[src/rtl/bsr_meta_tx_if.sv]
// Bus bundle for bsr_meta_tx: the DMA read-beat stream in and the typed
// metadata word stream out towards the metadata decoder.
interface bsr_meta_tx_if;
  logic [31:0] in_data;
  logic        in_valid;
  logic        in_ready;
  logic [31:0] dma_meta_data;
  logic [3:0]  dma_meta_valid;
  logic [1:0]  dma_meta_type;
  logic        dma_meta_wen;
  logic        dma_meta_ready;

  modport master (
    input  in_data,
    input  in_valid,
    input  dma_meta_ready,
    output in_ready,
    output dma_meta_data,
    output dma_meta_valid,
    output dma_meta_type,
    output dma_meta_wen
  );

  modport slave (
    output in_data,
    output in_valid,
    output dma_meta_ready,
    input  in_ready,
    input  dma_meta_data,
    input  dma_meta_valid,
    input  dma_meta_type,
    input  dma_meta_wen
  );
endinterface

[src/rtl/bsr_meta_tx.sv]
// Transmit end of the DMA->metadata-decoder link: wraps raw BSR metadata beats
// into typed words (2x BLOCK_HDR, ROW_PTR, COL_IDX) behind one output register.
module bsr_meta_tx #(
  parameter int DATA_WIDTH  = 32,
  parameter int CNT_W       = 32,
  parameter int ENABLE_PERF = 1
) (
  input  logic                clk,
  input  logic                rst_n,
  input  logic                start,
  input  logic                abort,
  input  logic [15:0]         cfg_num_rows,
  input  logic [15:0]         cfg_num_cols,
  input  logic [31:0]         cfg_total_blocks,
  input  logic [2:0]          cfg_block_size,
  bsr_meta_tx_if.master       bus,
  output logic                busy,
  output logic                done,
  output logic                err_start_busy,
  output logic [31:0]         perf_words_sent,
  output logic [31:0]         perf_stall_cycles
);

  localparam logic [2:0] ST_IDLE   = 3'd0;
  localparam logic [2:0] ST_HDR0   = 3'd1;
  localparam logic [2:0] ST_HDR1   = 3'd2;
  localparam logic [2:0] ST_ROWPTR = 3'd3;
  localparam logic [2:0] ST_COLIDX = 3'd4;
  localparam logic [2:0] ST_DONE   = 3'd5;

  localparam logic [1:0] TYPE_ROW_PTR   = 2'd0;
  localparam logic [1:0] TYPE_COL_IDX   = 2'd1;
  localparam logic [1:0] TYPE_BLOCK_HDR = 2'd2;

  logic [2:0]            state_q;
  logic [31:0]           nnz_q;
  logic [2:0]            bsize_q;
  logic [CNT_W-1:0]      rp_left_q;
  logic [CNT_W-1:0]      ci_left_q;
  logic [DATA_WIDTH-1:0] data_q;
  logic [3:0]            valid_q;
  logic [1:0]            type_q;
  logic                  wen_q;
  logic                  err_q;

  logic                  accept;
  logic                  can_load;
  logic                  take;
  logic                  rp_more;
  logic                  ci_more;
  logic [CNT_W-1:0]      rp_init;
  logic [CNT_W-1:0]      ci_init;

  assign accept   = wen_q && bus.dma_meta_ready;
  assign can_load = !wen_q || bus.dma_meta_ready;
  assign rp_more  = (rp_left_q != '0);
  assign ci_more  = (ci_left_q != '0);

  // Beats are only pulled while the output slot frees up this cycle and words remain.
  assign bus.in_ready = can_load &&
                        (((state_q == ST_ROWPTR) && rp_more) ||
                         ((state_q == ST_COLIDX) && ci_more));
  assign take = bus.in_valid && bus.in_ready;

  assign rp_init = CNT_W'(cfg_num_rows) + CNT_W'(1);
  assign ci_init = CNT_W'(cfg_total_blocks >> 1) + CNT_W'(cfg_total_blocks[0]);

  assign bus.dma_meta_data  = data_q;
  assign bus.dma_meta_valid = valid_q;
  assign bus.dma_meta_type  = type_q;
  assign bus.dma_meta_wen   = wen_q;

  assign busy           = (state_q != ST_IDLE);
  assign done           = (state_q == ST_DONE);
  assign err_start_busy = err_q;

  always_ff @(posedge clk or negedge rst_n) begin
    if (!rst_n) begin
      state_q   <= ST_IDLE;
      nnz_q     <= '0;
      bsize_q   <= '0;
      rp_left_q <= '0;
      ci_left_q <= '0;
      data_q    <= '0;
      valid_q   <= '0;
      type_q    <= '0;
      wen_q     <= 1'b0;
    end else if (abort) begin
      // Any pending word is dropped without a handshake.
      state_q   <= ST_IDLE;
      rp_left_q <= '0;
      ci_left_q <= '0;
      data_q    <= '0;
      valid_q   <= '0;
      type_q    <= '0;
      wen_q     <= 1'b0;
    end else begin
      case (state_q)
        ST_IDLE: begin
          if (start) begin
            nnz_q     <= cfg_total_blocks;
            bsize_q   <= cfg_block_size;
            rp_left_q <= rp_init;
            ci_left_q <= ci_init;
            data_q    <= {cfg_num_rows, cfg_num_cols};
            valid_q   <= 4'hF;
            type_q    <= TYPE_BLOCK_HDR;
            wen_q     <= 1'b1;
            state_q   <= ST_HDR0;
          end
        end
        ST_HDR0: begin
          if (accept) begin
            data_q  <= {bsize_q, nnz_q[28:0]};
            state_q <= ST_HDR1;
          end
        end
        ST_HDR1: begin
          if (accept) begin
            wen_q   <= 1'b0;
            state_q <= ST_ROWPTR;
          end
        end
        ST_ROWPTR: begin
          if (take) begin
            data_q    <= bus.in_data;
            valid_q   <= 4'hF;
            type_q    <= TYPE_ROW_PTR;
            wen_q     <= 1'b1;
            rp_left_q <= rp_left_q - CNT_W'(1);
            if ((rp_left_q == CNT_W'(1)) && ci_more) begin
              state_q <= ST_COLIDX;
            end
          end else begin
            if (accept) begin
              wen_q <= 1'b0;
            end
            // nnz = 0: finish only once the last row pointer has drained.
            if (!rp_more && can_load) begin
              state_q <= ST_DONE;
            end
          end
        end
        ST_COLIDX: begin
          if (take) begin
            data_q    <= bus.in_data;
            valid_q   <= ((ci_left_q == CNT_W'(1)) && nnz_q[0]) ? 4'h3 : 4'hF;
            type_q    <= TYPE_COL_IDX;
            wen_q     <= 1'b1;
            ci_left_q <= ci_left_q - CNT_W'(1);
          end else begin
            if (accept) begin
              wen_q <= 1'b0;
            end
            if (!ci_more && can_load) begin
              state_q <= ST_DONE;
            end
          end
        end
        ST_DONE: begin
          wen_q   <= 1'b0;
          state_q <= ST_IDLE;
        end
        default: begin
          wen_q   <= 1'b0;
          state_q <= ST_IDLE;
        end
      endcase
    end
  end

  // Sticky until a start is actually taken from IDLE.
  always_ff @(posedge clk or negedge rst_n) begin
    if (!rst_n) begin
      err_q <= 1'b0;
    end else if (start && busy) begin
      err_q <= 1'b1;
    end else if (start && !abort && (state_q == ST_IDLE)) begin
      err_q <= 1'b0;
    end
  end

  generate
    if (ENABLE_PERF != 0) begin : g_perf
      logic [31:0] words_q;
      logic [31:0] stalls_q;

      always_ff @(posedge clk or negedge rst_n) begin
        if (!rst_n) begin
          words_q  <= '0;
          stalls_q <= '0;
        end else begin
          words_q  <= words_q + 32'(accept);
          stalls_q <= stalls_q + 32'(wen_q && !bus.dma_meta_ready);
        end
      end

      assign perf_words_sent   = words_q;
      assign perf_stall_cycles = stalls_q;
    end else begin : g_no_perf
      assign perf_words_sent   = '0;
      assign perf_stall_cycles = '0;
    end
  endgenerate

endmodule

[src/flat_wrapper.sv]
// flat-port wrapper written by rule: the top's interface ports become plain ports
module bsr_meta_tx_flat 
#(
  parameter int DATA_WIDTH  = 32,
  parameter int CNT_W       = 32,
  parameter int ENABLE_PERF = 1
)
  (clk, rst_n, start, abort, cfg_num_rows, cfg_num_cols, cfg_total_blocks, cfg_block_size, busy, done, err_start_busy, perf_words_sent, perf_stall_cycles, bus_in_data, bus_in_valid, bus_dma_meta_ready, bus_in_ready, bus_dma_meta_data, bus_dma_meta_valid, bus_dma_meta_type, bus_dma_meta_wen);
  bsr_meta_tx_if bus_i ();
  input  logic clk;
  input  logic rst_n;
  input  logic start;
  input  logic abort;
  input  logic [15:0] cfg_num_rows;
  input  logic [15:0] cfg_num_cols;
  input  logic [31:0] cfg_total_blocks;
  input  logic [2:0] cfg_block_size;
  output logic busy;
  output logic done;
  output logic err_start_busy;
  output logic [31:0] perf_words_sent;
  output logic [31:0] perf_stall_cycles;
  input wire logic [$bits(bus_i.in_data)-1:0] bus_in_data;
  input wire logic [$bits(bus_i.in_valid)-1:0] bus_in_valid;
  input wire logic [$bits(bus_i.dma_meta_ready)-1:0] bus_dma_meta_ready;
  output wire logic [$bits(bus_i.in_ready)-1:0] bus_in_ready;
  output wire logic [$bits(bus_i.dma_meta_data)-1:0] bus_dma_meta_data;
  output wire logic [$bits(bus_i.dma_meta_valid)-1:0] bus_dma_meta_valid;
  output wire logic [$bits(bus_i.dma_meta_type)-1:0] bus_dma_meta_type;
  output wire logic [$bits(bus_i.dma_meta_wen)-1:0] bus_dma_meta_wen;
  assign bus_i.in_data = bus_in_data;
  assign bus_i.in_valid = bus_in_valid;
  assign bus_i.dma_meta_ready = bus_dma_meta_ready;
  assign bus_in_ready = bus_i.in_ready;
  assign bus_dma_meta_data = bus_i.dma_meta_data;
  assign bus_dma_meta_valid = bus_i.dma_meta_valid;
  assign bus_dma_meta_type = bus_i.dma_meta_type;
  assign bus_dma_meta_wen = bus_i.dma_meta_wen;
  bsr_meta_tx #(.DATA_WIDTH(DATA_WIDTH), .CNT_W(CNT_W), .ENABLE_PERF(ENABLE_PERF)) u_core (.clk(clk), .rst_n(rst_n), .start(start), .abort(abort), .cfg_num_rows(cfg_num_rows), .cfg_num_cols(cfg_num_cols), .cfg_total_blocks(cfg_total_blocks), .cfg_block_size(cfg_block_size), .bus(bus_i), .busy(busy), .done(done), .err_start_busy(err_start_busy), .perf_words_sent(perf_words_sent), .perf_stall_cycles(perf_stall_cycles));
endmodule
[config.mk]
export PLATFORM = ihp-sg13g2
export DESIGN_NAME = bsr_meta_tx_flat
export DESIGN_NICKNAME = d
export VERILOG_FILES = /design/src/rtl/bsr_meta_tx_if.sv /design/src/rtl/bsr_meta_tx.sv /design/src/flat_wrapper.sv
export SDC_FILE = /design/constraint.sdc
export NUM_CORES = 1
export LEC_CHECK = 0
export BUFFER_PORTS_ARGS = -buffer_cell sg13g2_buf_1
export CELL_PAD_IN_SITES_DETAIL_PLACEMENT = 0
export CELL_PAD_IN_SITES_GLOBAL_PLACEMENT = 1
export CORE_AREA = 20 20 252 255
export CTS_CLUSTER_SIZE = 6
export DETAILED_ROUTE_END_ITERATION = 8
export DIE_AREA = 0 0 272 275
export GPL_ROUTABILITY_DRIVEN = 0
export HOLD_SLACK_MARGIN = 0.03
export PLACE_DENSITY = 0.76
export REMOVE_ABC_BUFFERS = 1
export SLEW_MARGIN = 0
export SYNTH_ARGS = -nofsm -noshare
export SYNTH_HDL_FRONTEND = slang
export SYNTH_SLANG_ARGS = --single-unit
[constraint.sdc]
create_clock -name clk -period 1.5 [get_ports clk]
set_input_delay 0.3 -clock clk [delete_from_list [all_inputs] [get_ports clk]]
set_output_delay 0.3 -clock clk [all_outputs]
set_load 0.05 [all_outputs]
After elaboration in Yosys (flattened, before gate mapping)
Index checks and enable logic that the tools add are counted.

Bits of input ports: 105. Logic and storage cells: 115. Bits in registers: 203.

Equality and inequality tests: 18. Reduce and logical (&&, ||, !) cells: 37. Multiplexer cells: 41. Bitwise operators: 1. Add/sub/neg operators: 6.

Operator list (count): 32-bit 2-to-1 mux (10); 32-bit one-hot mux with 2 select lines (2); 32-bit one-hot mux with 3 select lines (1); 32-bit by 1-bit adder with 32-bit output (2); 32-bit by 1-bit == test with 1-bit output, second input constant (2); 32-bit nonzero test (2); 32-bit by 1-bit subtractor with 32-bit output, second input constant (2); 31-bit by 1-bit adder with 32-bit output (1); 3-bit 2-to-1 mux (9); 4-bit 2-to-1 mux (5); 16-bit by 1-bit adder with 17-bit output, second input constant (1); 3-bit one-hot mux with 5 select lines (1); 1-bit logical AND (13); 3-bit by 2-bit inequality test with 1-bit output, second input constant (4); 4-bit one-hot mux with 3 select lines (1); 3-bit inequality test, second input constant (3); 3-bit AND reduction (3); 3-bit nonzero test (3); 2-bit 2-to-1 mux (4); 4-bit AND reduction (2); 4-bit nonzero test (2); 7-bit AND reduction (1); 3-bit by 2-bit == test with 1-bit output, second input constant (2); 3-bit == test, second input constant (2); 15 further kinds (25).

Logic depth before layout (Yosys ltp)
Gate-level depths: netlist (run 1).

Depth in word-level cells: 8. Gate-level depth with buffers: 11.

Least setup slack after synthesis (run 1)
OpenSTA, ideal clock, no wires.

Kind: register to register. Start: register u_core.wen_q, in the netlist u_core.bus.dma_meta_wen. End: register u_core.g_perf.words_q[25], in the netlist u_core.perf_words_sent[25]. Data required time: 1.370 ns. Arrival time: 1.577 ns. Setup slack: -0.206 ns. Cell stages (with the launch flop): 11. Library setup time: 0.130 ns. Clock period less this slack: 1.706 ns. Path through: dfrbpq_1 -> and4_1 -> buf_1 -> nand4_1 -> buf_1 -> or3_1 -> buf_1 -> nor2_2 -> buf_2 -> nand4_1 -> xnor2_1.

Word-level cells in the longest chain between the ends: 2.

RTL lines: start: declaration (RTL line bsr_meta_tx.sv:43) `logic wen_q;`; start signal: assignment (RTL line bsr_meta_tx.sv:87) `wen_q <= 1'b0;`; start signal: assignment (RTL line bsr_meta_tx.sv:96) `wen_q <= 1'b0;`; start signal: assignment (RTL line bsr_meta_tx.sv:108) `wen_q <= 1'b1;`; 1-bit logical AND (RTL line bsr_meta_tx.sv:54) `assign accept = wen_q && bus.dma_meta_ready;`; 32-bit by 1-bit adder with 32-bit output (RTL line bsr_meta_tx.sv:193) `words_q <= words_q + 32'(accept);`; end signal: assignment (RTL line bsr_meta_tx.sv:193); end: declaration (RTL line bsr_meta_tx.sv:185) `logic [31:0] words_q;`.

Every way passes these cells. A chain may end at the register's enable or synchronous reset.

Worst setup path after layout (run 1)
Start: register u_core.ci_left_q[7]. End: output port bus_in_ready.

Word-level cells in the longest chain between the ends: 4.

RTL lines: start: declaration (RTL line bsr_meta_tx.sv:39) `logic [CNT_W-1:0] ci_left_q;`; start signal: assignment (RTL line bsr_meta_tx.sv:104) `ci_left_q <= ci_init;`; start signal: assignment (RTL line bsr_meta_tx.sv:150) `ci_left_q <= ci_left_q - CNT_W'(1);`; 32-bit nonzero test (RTL line bsr_meta_tx.sv:57) `assign ci_more = (ci_left_q != '0);`; 1-bit logical AND (RTL line bsr_meta_tx.sv:62) `((state_q == ST_COLIDX) && ci_more));`; 1-bit logical OR (RTL line bsr_meta_tx.sv:61) `(((state_q == ST_ROWPTR) && rp_more) ||`; 1-bit logical AND (RTL line bsr_meta_tx.sv:60) `assign bus.in_ready = can_load &&`; end: declaration (RTL line flat_wrapper.sv:26) `output wire logic [$bits(bus_i.in_ready)-1:0] bus_in_ready;`.

Every way passes these cells.

==> metrics.md, run 1 <==
| Metric | Value |
|---|---|
| DRT Pass-1 Iters | `5` |
| Outcome | `finished, violations left` |
| Placed cell area | `25600 µm²` |
| Largest net degree at the start of global routing | `9` |
| Synthesized flop and latch total | `201` |
| Die height | `275 µm` |
| Setup tns final | `-9340 ps` |
| Die Area | `74800 µm²` |
| Clock skew | `12.7 ps` |
| Fin. max-slew vios | `0` |
| Worst path max stage delay | `240 ps` |
| Register area share after synthesis | `0.451` |
| Main synth FF type | `dfrbpq_1` |
| Worst path depth | `7` |
| Number of antenna-violating nets in the routed design | `0` |
| Worst-Margin Slew | `275 ps` |
| Vias | `11900` |
| Die W | `272 µm` |
| Slowest-stage cell, CP | `or3_1` |
| CP required | `1200 ps` |
| Peak Freq | `0.551 GHz` |
| Period utilization | `1.21` |
| Setup Crit Path Kind | `reg2out` |
| Root Buffer | `buf_8` |
| Synth unique cells | `37` |
| CP Max Fanout | `2` |
| Mux contribution to synthesized area | `0.0299` |
| Global route overflow | `0` |
| Via density per instance | `6.12` |
| CP dominant cell by count | `buf_8` |
| DRT iter0 DRCs | `663` |
| GR Util All Layers | `0.0950` |
| Synth-to-Final Area Change | `33.7%` |
| Count of final hold-check violations | `0` |
| Tmin final | `1820 ps` |
| Initial core utilization | `0.408` |
| Post-Route WL | `56100 µm` |
| WP buf/inv | `2` |
| Tapcells | `0` |
| First-pass GRT wire length | `83800 µm` |
| Fill cell count | `2950` |
| Clock-pin slew on the worst setup and hold paths | `20 ps` |
| Max-fanout violation count | `0` |
| Syn Inst Count | `1367` |
| Vias in the first global route | `11800` |
| Final Util | `0.546` |
| XOR/XNOR Fraction of Synth Area | `0.0679` |
| Peak supply drop | `12.1 mV` |
| Max-cap violations | `0` |
| Hold crit path type | `in2reg` |
| Worst R2R Start | `u_core.ci_left_q[7]$_DFFE_PN0P_` |
| HPWL after DPL | `44100 µm` |
| Setup violators final | `85` |
| R2R Path End | `u_core.bus.dma_meta_type[1]$_DFFE_PN0P_` |
| Port bufs | `211` |
| CTS Sinks | `201` |
| Fin area | `29200 µm²` |
| Multi-input logic area | `10900 µm²` |
| Synthesis Warnings | `1` |
| Nets@finish | `2037` |
| CTS buffer count | `43` |
| Startpoint types | `flip-flop` |
| RSZ-0062 raised after global routing | `true` |
| Largest family of logic cells by synthesized area | `simple AND/OR/NAND/NOR gates` |
| R2R Setup Slk | `-210 ps` |
| CTS Hold Buffers Added | `0` |
| Initial antenna violation count | `0` |
| Worst Hold End | `u_core.bsize_q[2]$_DFFE_PN0P_` |
| Failing checks | `negative setup slack` |
| Core area | `53500 µm²` |
| Power Density | `621 nW/µm²` |
| Compound-gate portion of the synthesized area | `0.144` |
| Worst path top cell family by delay | `simple AND/OR/NAND/NOR gates` |
| R2R depth | `10` |
| Crit path DAT | `1520 ps` |
| Reg area | `9850 µm²` |
| Slew margin rel. | `0.890` |
| Mean Syn Cell Area | `16.0 µm²` |
| Simple-gate share of the synthesized area | `0.242` |
| Share of layout cells above drive strength 1 | `0.173` |
| CTS tree | `built` |
| # H-tree levels | `3` |
| Post-Syn Area | `21800 µm²` |
| CP endpoint kind | `output pin` |
| Max Root-Sink Buffers | `3` |
| Hold path cells | `2` |
| Hold path start | `cfg_block_size[2]` |
| Rows | `61` |
| Clock Latency Late Sink | `310 ps` |
| Worst path cell trace | `nor4_2, nand4_1, or3_1, buf_8, a22oi_1, nor2_2, buf_8` |
| Static leakage | `1720 nW` |
| Antenna diodes | `0` |
| DR DRC count | `0` |
| Final worst slack | `-316 ps` |
| Ports | `212` |
| Drt wl/cell | `29.0 µm` |
==> worst register-to-register path, stage by stage, from the launching register on <==
cell and delay (ps):
dfrbpq_1 180, nor4_2 170, nand4_1 190, or3_1 240, buf_8 100, buf_1 80
buf_8 80, a221oi_1 180, buf_2 160, buf_2 100, a21o_1 100
==> metrics by stage <==
stage          hold slack (ps)  instances  worst slack [ps]  power, mW
2_1_floorplan              264       1256             -2840       10.1
3_3_place_gp               272       1847              -176       11.3
3_5_place_dp               272       1847              -192       11.4
4_1_cts                    165       1905              -288       17.8
5_1_grt                    155       1937              -412       18.7
6_report                   189       1937              -316       18.1
==> how the worst max path moves through the flow <==
| stage | start | end | slack [ps] |
|---|---|---|---|
| 2_1_floorplan | u_core.ci_left_q[2]$_DFFE_PN0P_ | u_core.bus.dma_meta_data[10]$_DFFE_PN0P_ | -2840 |
| 3_3_place_gp | u_core.rp_left_q[8]$_DFFE_PN0P_ | u_core.bus.dma_meta_data[4]$_DFFE_PN0P_ | -180 |
| 3_5_place_dp | u_core.rp_left_q[8]$_DFFE_PN0P_ | u_core.bus.dma_meta_data[5]$_DFFE_PN0P_ | -190 |
| 4_1_cts | u_core.ci_left_q[3]$_DFFE_PN0P_ | bus_in_ready | -290 |
| 5_1_grt | u_core.ci_left_q[1]$_DFFE_PN0P_ | bus_in_ready | -410 |
| 6_report | u_core.ci_left_q[7]$_DFFE_PN0P_ | bus_in_ready | -320 |
==> cells in the final DEF (no fill, tap or decap), types with 17 or more instances in the layout <==
cell	n
and2_1	57
a21oi_2	49
nand2b_1	41
nand2_1	78
buf_16	54
buf_1	488
nand4_1	50
a21oi_1	132
buf_2	65
nor3_1	26
xnor2_1	73
nand3_1	53
nand2_2	41
o21ai_1	80
nor3_2	17
buf_8	55
buf_4	19
inv_1	47
nor2_1	92
nor4_2	17
a221oi_1	17
dfrbpq_1	197
mux2_1	36
xor2_1	29
==> repair_timing <==
action	in CTS	in global routing
resized for setup	49	113
setup endpoints to repair	92	138
setup buffers	9	37
pin swaps	23	67
==> cell usage after synthesis (36+ instances only) <==
| cell | n | area share |
|---|---|---|
| dfrbpq_1 | 201 | 0.45 |
| a21oi_1 | 149 | 0.062 |
| nor2_1 | 94 | 0.031 |
| nand2_1 | 86 | 0.029 |
| buf_1 | 82 | 0.027 |
| o21ai_1 | 80 | 0.033 |
| xnor2_1 | 73 | 0.049 |
| and2_1 | 59 | 0.025 |
| nand3_1 | 53 | 0.022 |
| nand4_1 | 50 | 0.025 |
| inv_1 | 48 | 0.012 |
| nand2b_1 | 42 | 0.017 |
| nor3_1 | 41 | 0.017 |
| mux2_1 | 36 | 0.030 |
==> routing by layer <==
metal	wire length (µm)	GRT usage
Metal5	14	0
Metal2	27800	0.222
Metal4	2340	0.00477
Metal3	26000	0.159
==> state kept, by name (all words and copies together) (netlist names) <==
name                       count
u_core.bus.dma_meta_data      32
u_core.ci_left_q              32
u_core.perf_stall_cycles      32
u_core.perf_words_sent        32
u_core.rp_left_q              32
u_core.nnz_q                  29
u_core.bsize_q                 3
u_core.state_q                 3
u_core.bus.dma_meta_type       2
u_core.bus.dma_meta_valid      2
u_core.bus.dma_meta_wen        1
u_core.err_start_busy          1
==> layout make-up <==
type | instances | area share
multi-input combinational | 1006 | 0.373
sequential | 201 | 0.338
timing repair buffer | 631 | 0.209
clock buffer | 50 | 0.0703
inverter | 49 | 0.00927
==> logic make-up (layout without fill, tap and decap cells) <==
group           after synthesis  after routing
buf+inv                     160            730
xor+xnor                    102            102
flops                       201            201
simple gates                560            560
compound gates              308            308
mux                          36             36
==> power by group <==
group,internal [mW],switching [mW]
Combinational,1.58,1.94
Sequential,8.08,0.285
Clock,4.34,1.90
Note: power is estimated with default switching activity, not from simulation.
==> run 2: changes to the inputs <==
--- a/config.mk
+++ b/config.mk
@@ -8,10 +8,10 @@
 export BUFFER_PORTS_ARGS = -buffer_cell sg13g2_buf_1
 export CELL_PAD_IN_SITES_DETAIL_PLACEMENT = 0
 export CELL_PAD_IN_SITES_GLOBAL_PLACEMENT = 1
-export CORE_AREA = 20 20 252 255
+export CORE_AREA = 20 20 185 351
 export CTS_CLUSTER_SIZE = 6
 export DETAILED_ROUTE_END_ITERATION = 8
-export DIE_AREA = 0 0 272 275
+export DIE_AREA = 0 0 205 371
 export GPL_ROUTABILITY_DRIVEN = 0
 export HOLD_SLACK_MARGIN = 0.03
 export PLACE_DENSITY = 0.76
==> run 2 against run 1 <==
  * The flow still finishes with violations (negative setup slack)
  * Final area increased by 0.35%
  * Non-clock buffer count increased by 11
  * Total power increased by 2.8%
  * Count of clock-buffer cells in the layout unchanged
  * Die area increased by 1.7%
  * Global-route usage increased by 0.66 points
==> metrics.md, run 2 (synthesis gave the netlist of run 1 again) <==
| Metric | Value |
|---|---|
| Final worst slack | `-299 ps` |
| Setup tns final | `-14210 ps` |
| Antenna diodes | `0` |
| Port bufs | `211` |
| Outcome | `finished, violations left` |
| Failing checks | `negative setup slack` |
| Most common cell after layout, fill and taps aside | `buf_1` |
| Die Area | `76100 µm²` |
| Post-Route WL | `58800 µm` |
| Clock skew | `7.39 ps` |
| Rows | `86` |
| First-pass GRT wire length | `87900 µm` |
| Max-cap violations | `0` |
| Root Buffer | `buf_16` |
| Global route overflow | `0` |
| Count of final hold-check violations | `0` |
| Synth-to-Final Area Change | `34.2%` |
| Final Util | `0.547` |
| CTS Sinks | `201` |
| Ports | `212` |
| Static leakage | `1720 nW` |
| CP dominant cell by count | `buf_8` |
| Worst-Margin Slew | `276 ps` |
| DRT Pass-1 Iters | `5` |
| Slew margin rel. | `0.890` |
| HPWL after DPL | `47900 µm` |
| Tapcells | `0` |
| Largest net degree at the start of global routing | `9` |
| Die height | `371 µm` |
| Number of antenna-violating nets in the routed design | `0` |
| Vias in the first global route | `12000` |
| Tmin final | `1800 ps` |
| Period utilization | `1.20` |
| Max-fanout violation count | `0` |
| Crit path DAT | `1500 ps` |
| Initial core utilization | `0.408` |
| Power Density | `637 nW/µm²` |
| Hold slack | `236 ps` |
| CTS tree | `built` |
| CTS buffer count | `43` |
| Max Root-Sink Buffers | `3` |
| RSZ-0062 raised after global routing | `true` |
| Drt wl/cell | `30.2 µm` |
| GR Util All Layers | `0.102` |
| CP Max Fanout | `2` |
| Fin. max-slew vios | `0` |
| Core area | `53500 µm²` |
| # H-tree levels | `3` |
| Nets@finish | `2048` |
| Via density per instance | `6.19` |
| Clock Latency Late Sink | `270 ps` |
| Worst path cell trace | `nor4_2, nand4_1, or3_1, buf_8, a22oi_1, nor2_2, buf_8` |
| CP required | `1200 ps` |
| Setup Crit Path Kind | `reg2out` |
| Initial antenna violation count | `0` |
| Worst path max stage delay | `240 ps` |
| Vias | `12100` |
| Hold crit path type | `in2reg` |
| Share of layout cells above drive strength 1 | `0.168` |
| Post-Place Cells | `1868` |
| DR DRC count | `0` |
| Die W | `205 µm` |
| Slowest-stage cell, CP | `or3_1` |
| Startpoint types | `flip-flop` |
| CP endpoint kind | `output pin` |
| Clock-pin slew on the worst setup and hold paths | `20 ps` |
| Peak Freq | `0.556 GHz` |
| Setup violators final | `95` |
| Peak supply drop | `11.0 mV` |
| Pwr Total | `18.6 mW` |
| DRT iter0 DRCs | `681` |
| Most frequent cells in the layout | `buf_1 (497), dfrbpq_1 (197), a21oi_1 (135)` |
| Non-Filler Instances | `1948` |
## run 2: path summary, 6_finish.rpt
| path | from | end | slack, ps | cells after the start |
|---|---|---|---|---|
| worst max-delay path | u_core.ci_left_q[9]$_DFFE_PN0P_ | bus_in_ready | -300 | 7 |
| worst min-delay path | cfg_block_size[1] | u_core.bsize_q[1]$_DFFE_PN0P_ | 240 | 2 |
| worst max register to register | u_core.ci_left_q[9]$_DFFE_PN0P_ | u_core.bus.dma_meta_type[1]$_DFFE_PN0P_ | -260 | 10 |
| worst min register to register | u_core.perf_stall_cycles[31]$_DFF_PN0_ | u_core.perf_stall_cycles[31]$_DFF_PN0_ | 280 | 1 |
| max in group asynchronous | rst_n | u_core.rp_left_q[19]$_DFFE_PN0P_ | 460 | 5 |
| min in group asynchronous | rst_n | u_core.rp_left_q[23]$_DFFE_PN0P_ | 540 | 2 |
## run 2: metrics by stage
stage	worst slack, ps	area, µm²
4_1_cts	-305	28700
2_1_floorplan	-2840	20700
6_report	-299	29300
3_5_place_dp	-255	26000
5_1_grt	-396	29300
3_3_place_gp	-268	26000
## run 2: final cells by class
type	instances	area, µm²
fill	2988	24300
clock buffer	50	2250
multi-input combinational	1006	10800
inverter	49	269
timing repair buffer	642	6090
sequential	201	9850
## run 2: power by group
part / internal (mW) / switching, mW
Combinational: 1.56 / 1.96
Clock: 4.79 / 1.96
Sequential: 8.08 / 0.288
## run 2: worst max-delay path: cells and delay by family, from the launching register on
family                 cells  cell delay, ps
flip-flops                 1             180
AND/OR/NAND/NOR            4             750
AO/OA/AOI/OAI              1             100
buffers and inverters      2             200
## run 2: routing by layer
| layer | wire length [µm] | GRT usage | share of wire | vias up |
|---|---|---|---|---|
| Metal4 | 4260 | 0.0116 | 0.072 | 2 |
| Metal1 | - | - | - | 6077 |
| Metal2 | 32700 | 0.281 | 0.56 | 5533 |
| Metal3 | 21900 | 0.131 | 0.37 | 450 |
| Metal5 | 14 | 0 | 0.00024 | - |
## run 2: repair_timing
action / 4_1_cts / 5_1_grt
gates resized for setup: 34 / 78
pin swaps: 29 / 56
hold buffers: 0 / 0
setup buffers: 10 / 23
setup endpoints to repair: 102 / 148
==> run 3: changes to the inputs <==
==> constraint.sdc (replaced) <==
create_clock -name clk -period 1.5 [get_ports clk]
set_input_delay 0.225 -clock clk [delete_from_list [all_inputs] [get_ports clk]]
set_output_delay 0.225 -clock clk [all_outputs]
set_load 0.05 [all_outputs]
==> run 3 against run 2 <==
  * The flow still finishes with violations (negative setup slack)
  * Fmax is essentially flat
  * Register-to-register slack lost 40 ps
  * Sequential share of layout area shrank 0.24 points
  * Count of clock-buffer cells in the layout is the same
  * Critical path type is now reg2reg
==> metrics.md, run 3 (synthesis gave the netlist of run 1 again) <==
| Metric | Value |
|---|---|
| First-pass GRT wire length | `88400 µm` |
| Hold crit path type | `in2reg` |
| GR Util All Layers | `0.103` |
| Slew margin rel. | `0.885` |
| Startpoint types | `flip-flop` |
| Setup Crit Path Kind | `reg2reg` |
| Global route overflow | `0` |
| Ports | `212` |
| CP required | `1630 ps` |
| Die height | `371 µm` |
| Most frequent cells in the layout | `buf_1 (496), dfrbpq_1 (194), a21oi_1 (126)` |
| CTS buffer count | `43` |
| Largest net degree at the start of global routing | `9` |
| CTS tree | `built` |
| Post-Route WL | `60000 µm` |
| Number of antenna-violating nets in the routed design | `0` |
| Setup tns final | `-13010 ps` |
| CTS Hold Buffers Added | `0` |
| Setup violators final | `91` |
| Clock Latency Late Sink | `270 ps` |
| Clock-pin slew on the worst setup and hold paths | `20 ps` |
| Via density per instance | `6.33` |
| Peak Freq | `0.556 GHz` |
| Outcome | `finished, violations left` |
| HPWL after DPL | `47800 µm` |
| CTS Sinks | `201` |
| Max Root-Sink Buffers | `3` |
| Tapcells | `0` |
| Failing checks | `negative setup slack` |
| Power Density | `635 nW/µm²` |
| Pwr Total | `18.7 mW` |
| DR DRC count | `0` |
| Share of layout cells above drive strength 1 | `0.179` |
| RSZ-0062 raised after global routing | `true` |
| Fill cell count | `2998` |
| Drt wl/cell | `30.8 µm` |
| Initial antenna violation count | `0` |
| Worst-Margin Slew | `288 ps` |
| Vias | `12300` |
| Nets@finish | `2049` |
| Die Area | `76100 µm²` |
| Tmin final | `1800 ps` |
| Period utilization | `1.20` |
| Pre-CTS setup slack | `-305 ps` |
| Antenna diodes | `0` |
| Static leakage | `1700 nW` |
| Vias in the first global route | `12000` |
| Crit path DAT | `1930 ps` |
| Max-cap violations | `0` |
| Synth-to-Final Area Change | `35.2%` |
| DRT iter0 DRCs | `804` |
| Rows | `86` |
| Die W | `205 µm` |
| Core area | `53500 µm²` |
| # H-tree levels | `3` |
| Count of final hold-check violations | `0` |
| Peak supply drop | `21.2 mV` |
| DRT Pass-1 Iters | `4` |
| Most common cell after layout, fill and taps aside | `buf_1` |
| Initial core utilization | `0.408` |
| CP endpoint kind | `flip-flop` |
| Max-fanout violation count | `0` |
| Root Buffer | `buf_16` |
| Non-Filler Instances | `1949` |
| Fin. max-slew vios | `0` |
| Final worst slack | `-299 ps` |
| Post-Place Cells | `1860` |
| Port bufs | `211` |
| Clock skew | `7.11 ps` |
| CP Max Fanout | `8` |
run 3: power breakdown:
part,total [mW],internal [mW],switching (mW)
Combinational,3.61,1.59,2.02
Clock,6.77,4.79,1.99
Sequential,8.36,8.08,0.278
run 3: per-stage QoR:
stage	cell area [µm²]	util	hold slack, ps
final	29500	0.551	162
after global routing	29500	0.551	107
after CTS	28900	0.539	125
after detailed placement	25800	0.482	271
after global placement	25800	0.481	270
after floorplan	20700	-	264
run 3: critical path: stages (launching register included):
cell and delay [ps]:
dfrbpq_2 180, nor4_2 230, nand4_1 210, buf_1 120
or3_1 160, buf_1 90, a221oi_1 200, buf_8 180
buf_16 100, buf_16 70, nand2b_1 80, a21oi_2 60
run 3: final cells by class:
class	instances	area, µm²	area share
timing repair buffer	643	6200	0.210
multi-input combinational	1006	10900	0.370
sequential	201	9860	0.334
inverter	49	270	0.00917
clock buffer	50	2250	0.0762
run 3: layer usage:
| metal | GRT usage | up-vias | routed length, µm |
|---|---|---|---|
| Metal1 | - | 6101 | - |
| Metal2 | 0.285 | 5729 | 33200 |
| Metal4 | 0.0130 | 2 | 4500 |
| Metal3 | 0.132 | 506 | 22200 |
| Metal5 | 0 | - | 0 |
run 3: final timing paths:
check	slack, ps	cells past startpoint	endpoint	start
max	-300	11	u_core.bus.dma_meta_data[9]$_DFFE_PN0P_	u_core.ci_left_q[10]$_DFFE_PN0P_
min	160	2	u_core.bsize_q[2]$_DFFE_PN0P_	cfg_block_size[2]
max reg2reg	-300	11	u_core.bus.dma_meta_data[9]$_DFFE_PN0P_	u_core.ci_left_q[10]$_DFFE_PN0P_
min reg2reg	280	1	u_core.perf_stall_cycles[31]$_DFF_PN0_	u_core.perf_stall_cycles[31]$_DFF_PN0_
max in group asynchronous	700	5	u_core.bus.dma_meta_data[29]$_DFFE_PN0P_	rst_n
min in group asynchronous	320	2	u_core.bus.dma_meta_data[30]$_DFFE_PN0P_	rst_n
run 3: repair_timing:
item,CTS,global route
setup endpoints to repair,107,135
endpoints found under the hold margin,0,0
pin swaps,54,75
resized for setup,81,78
setup buffers,19,28
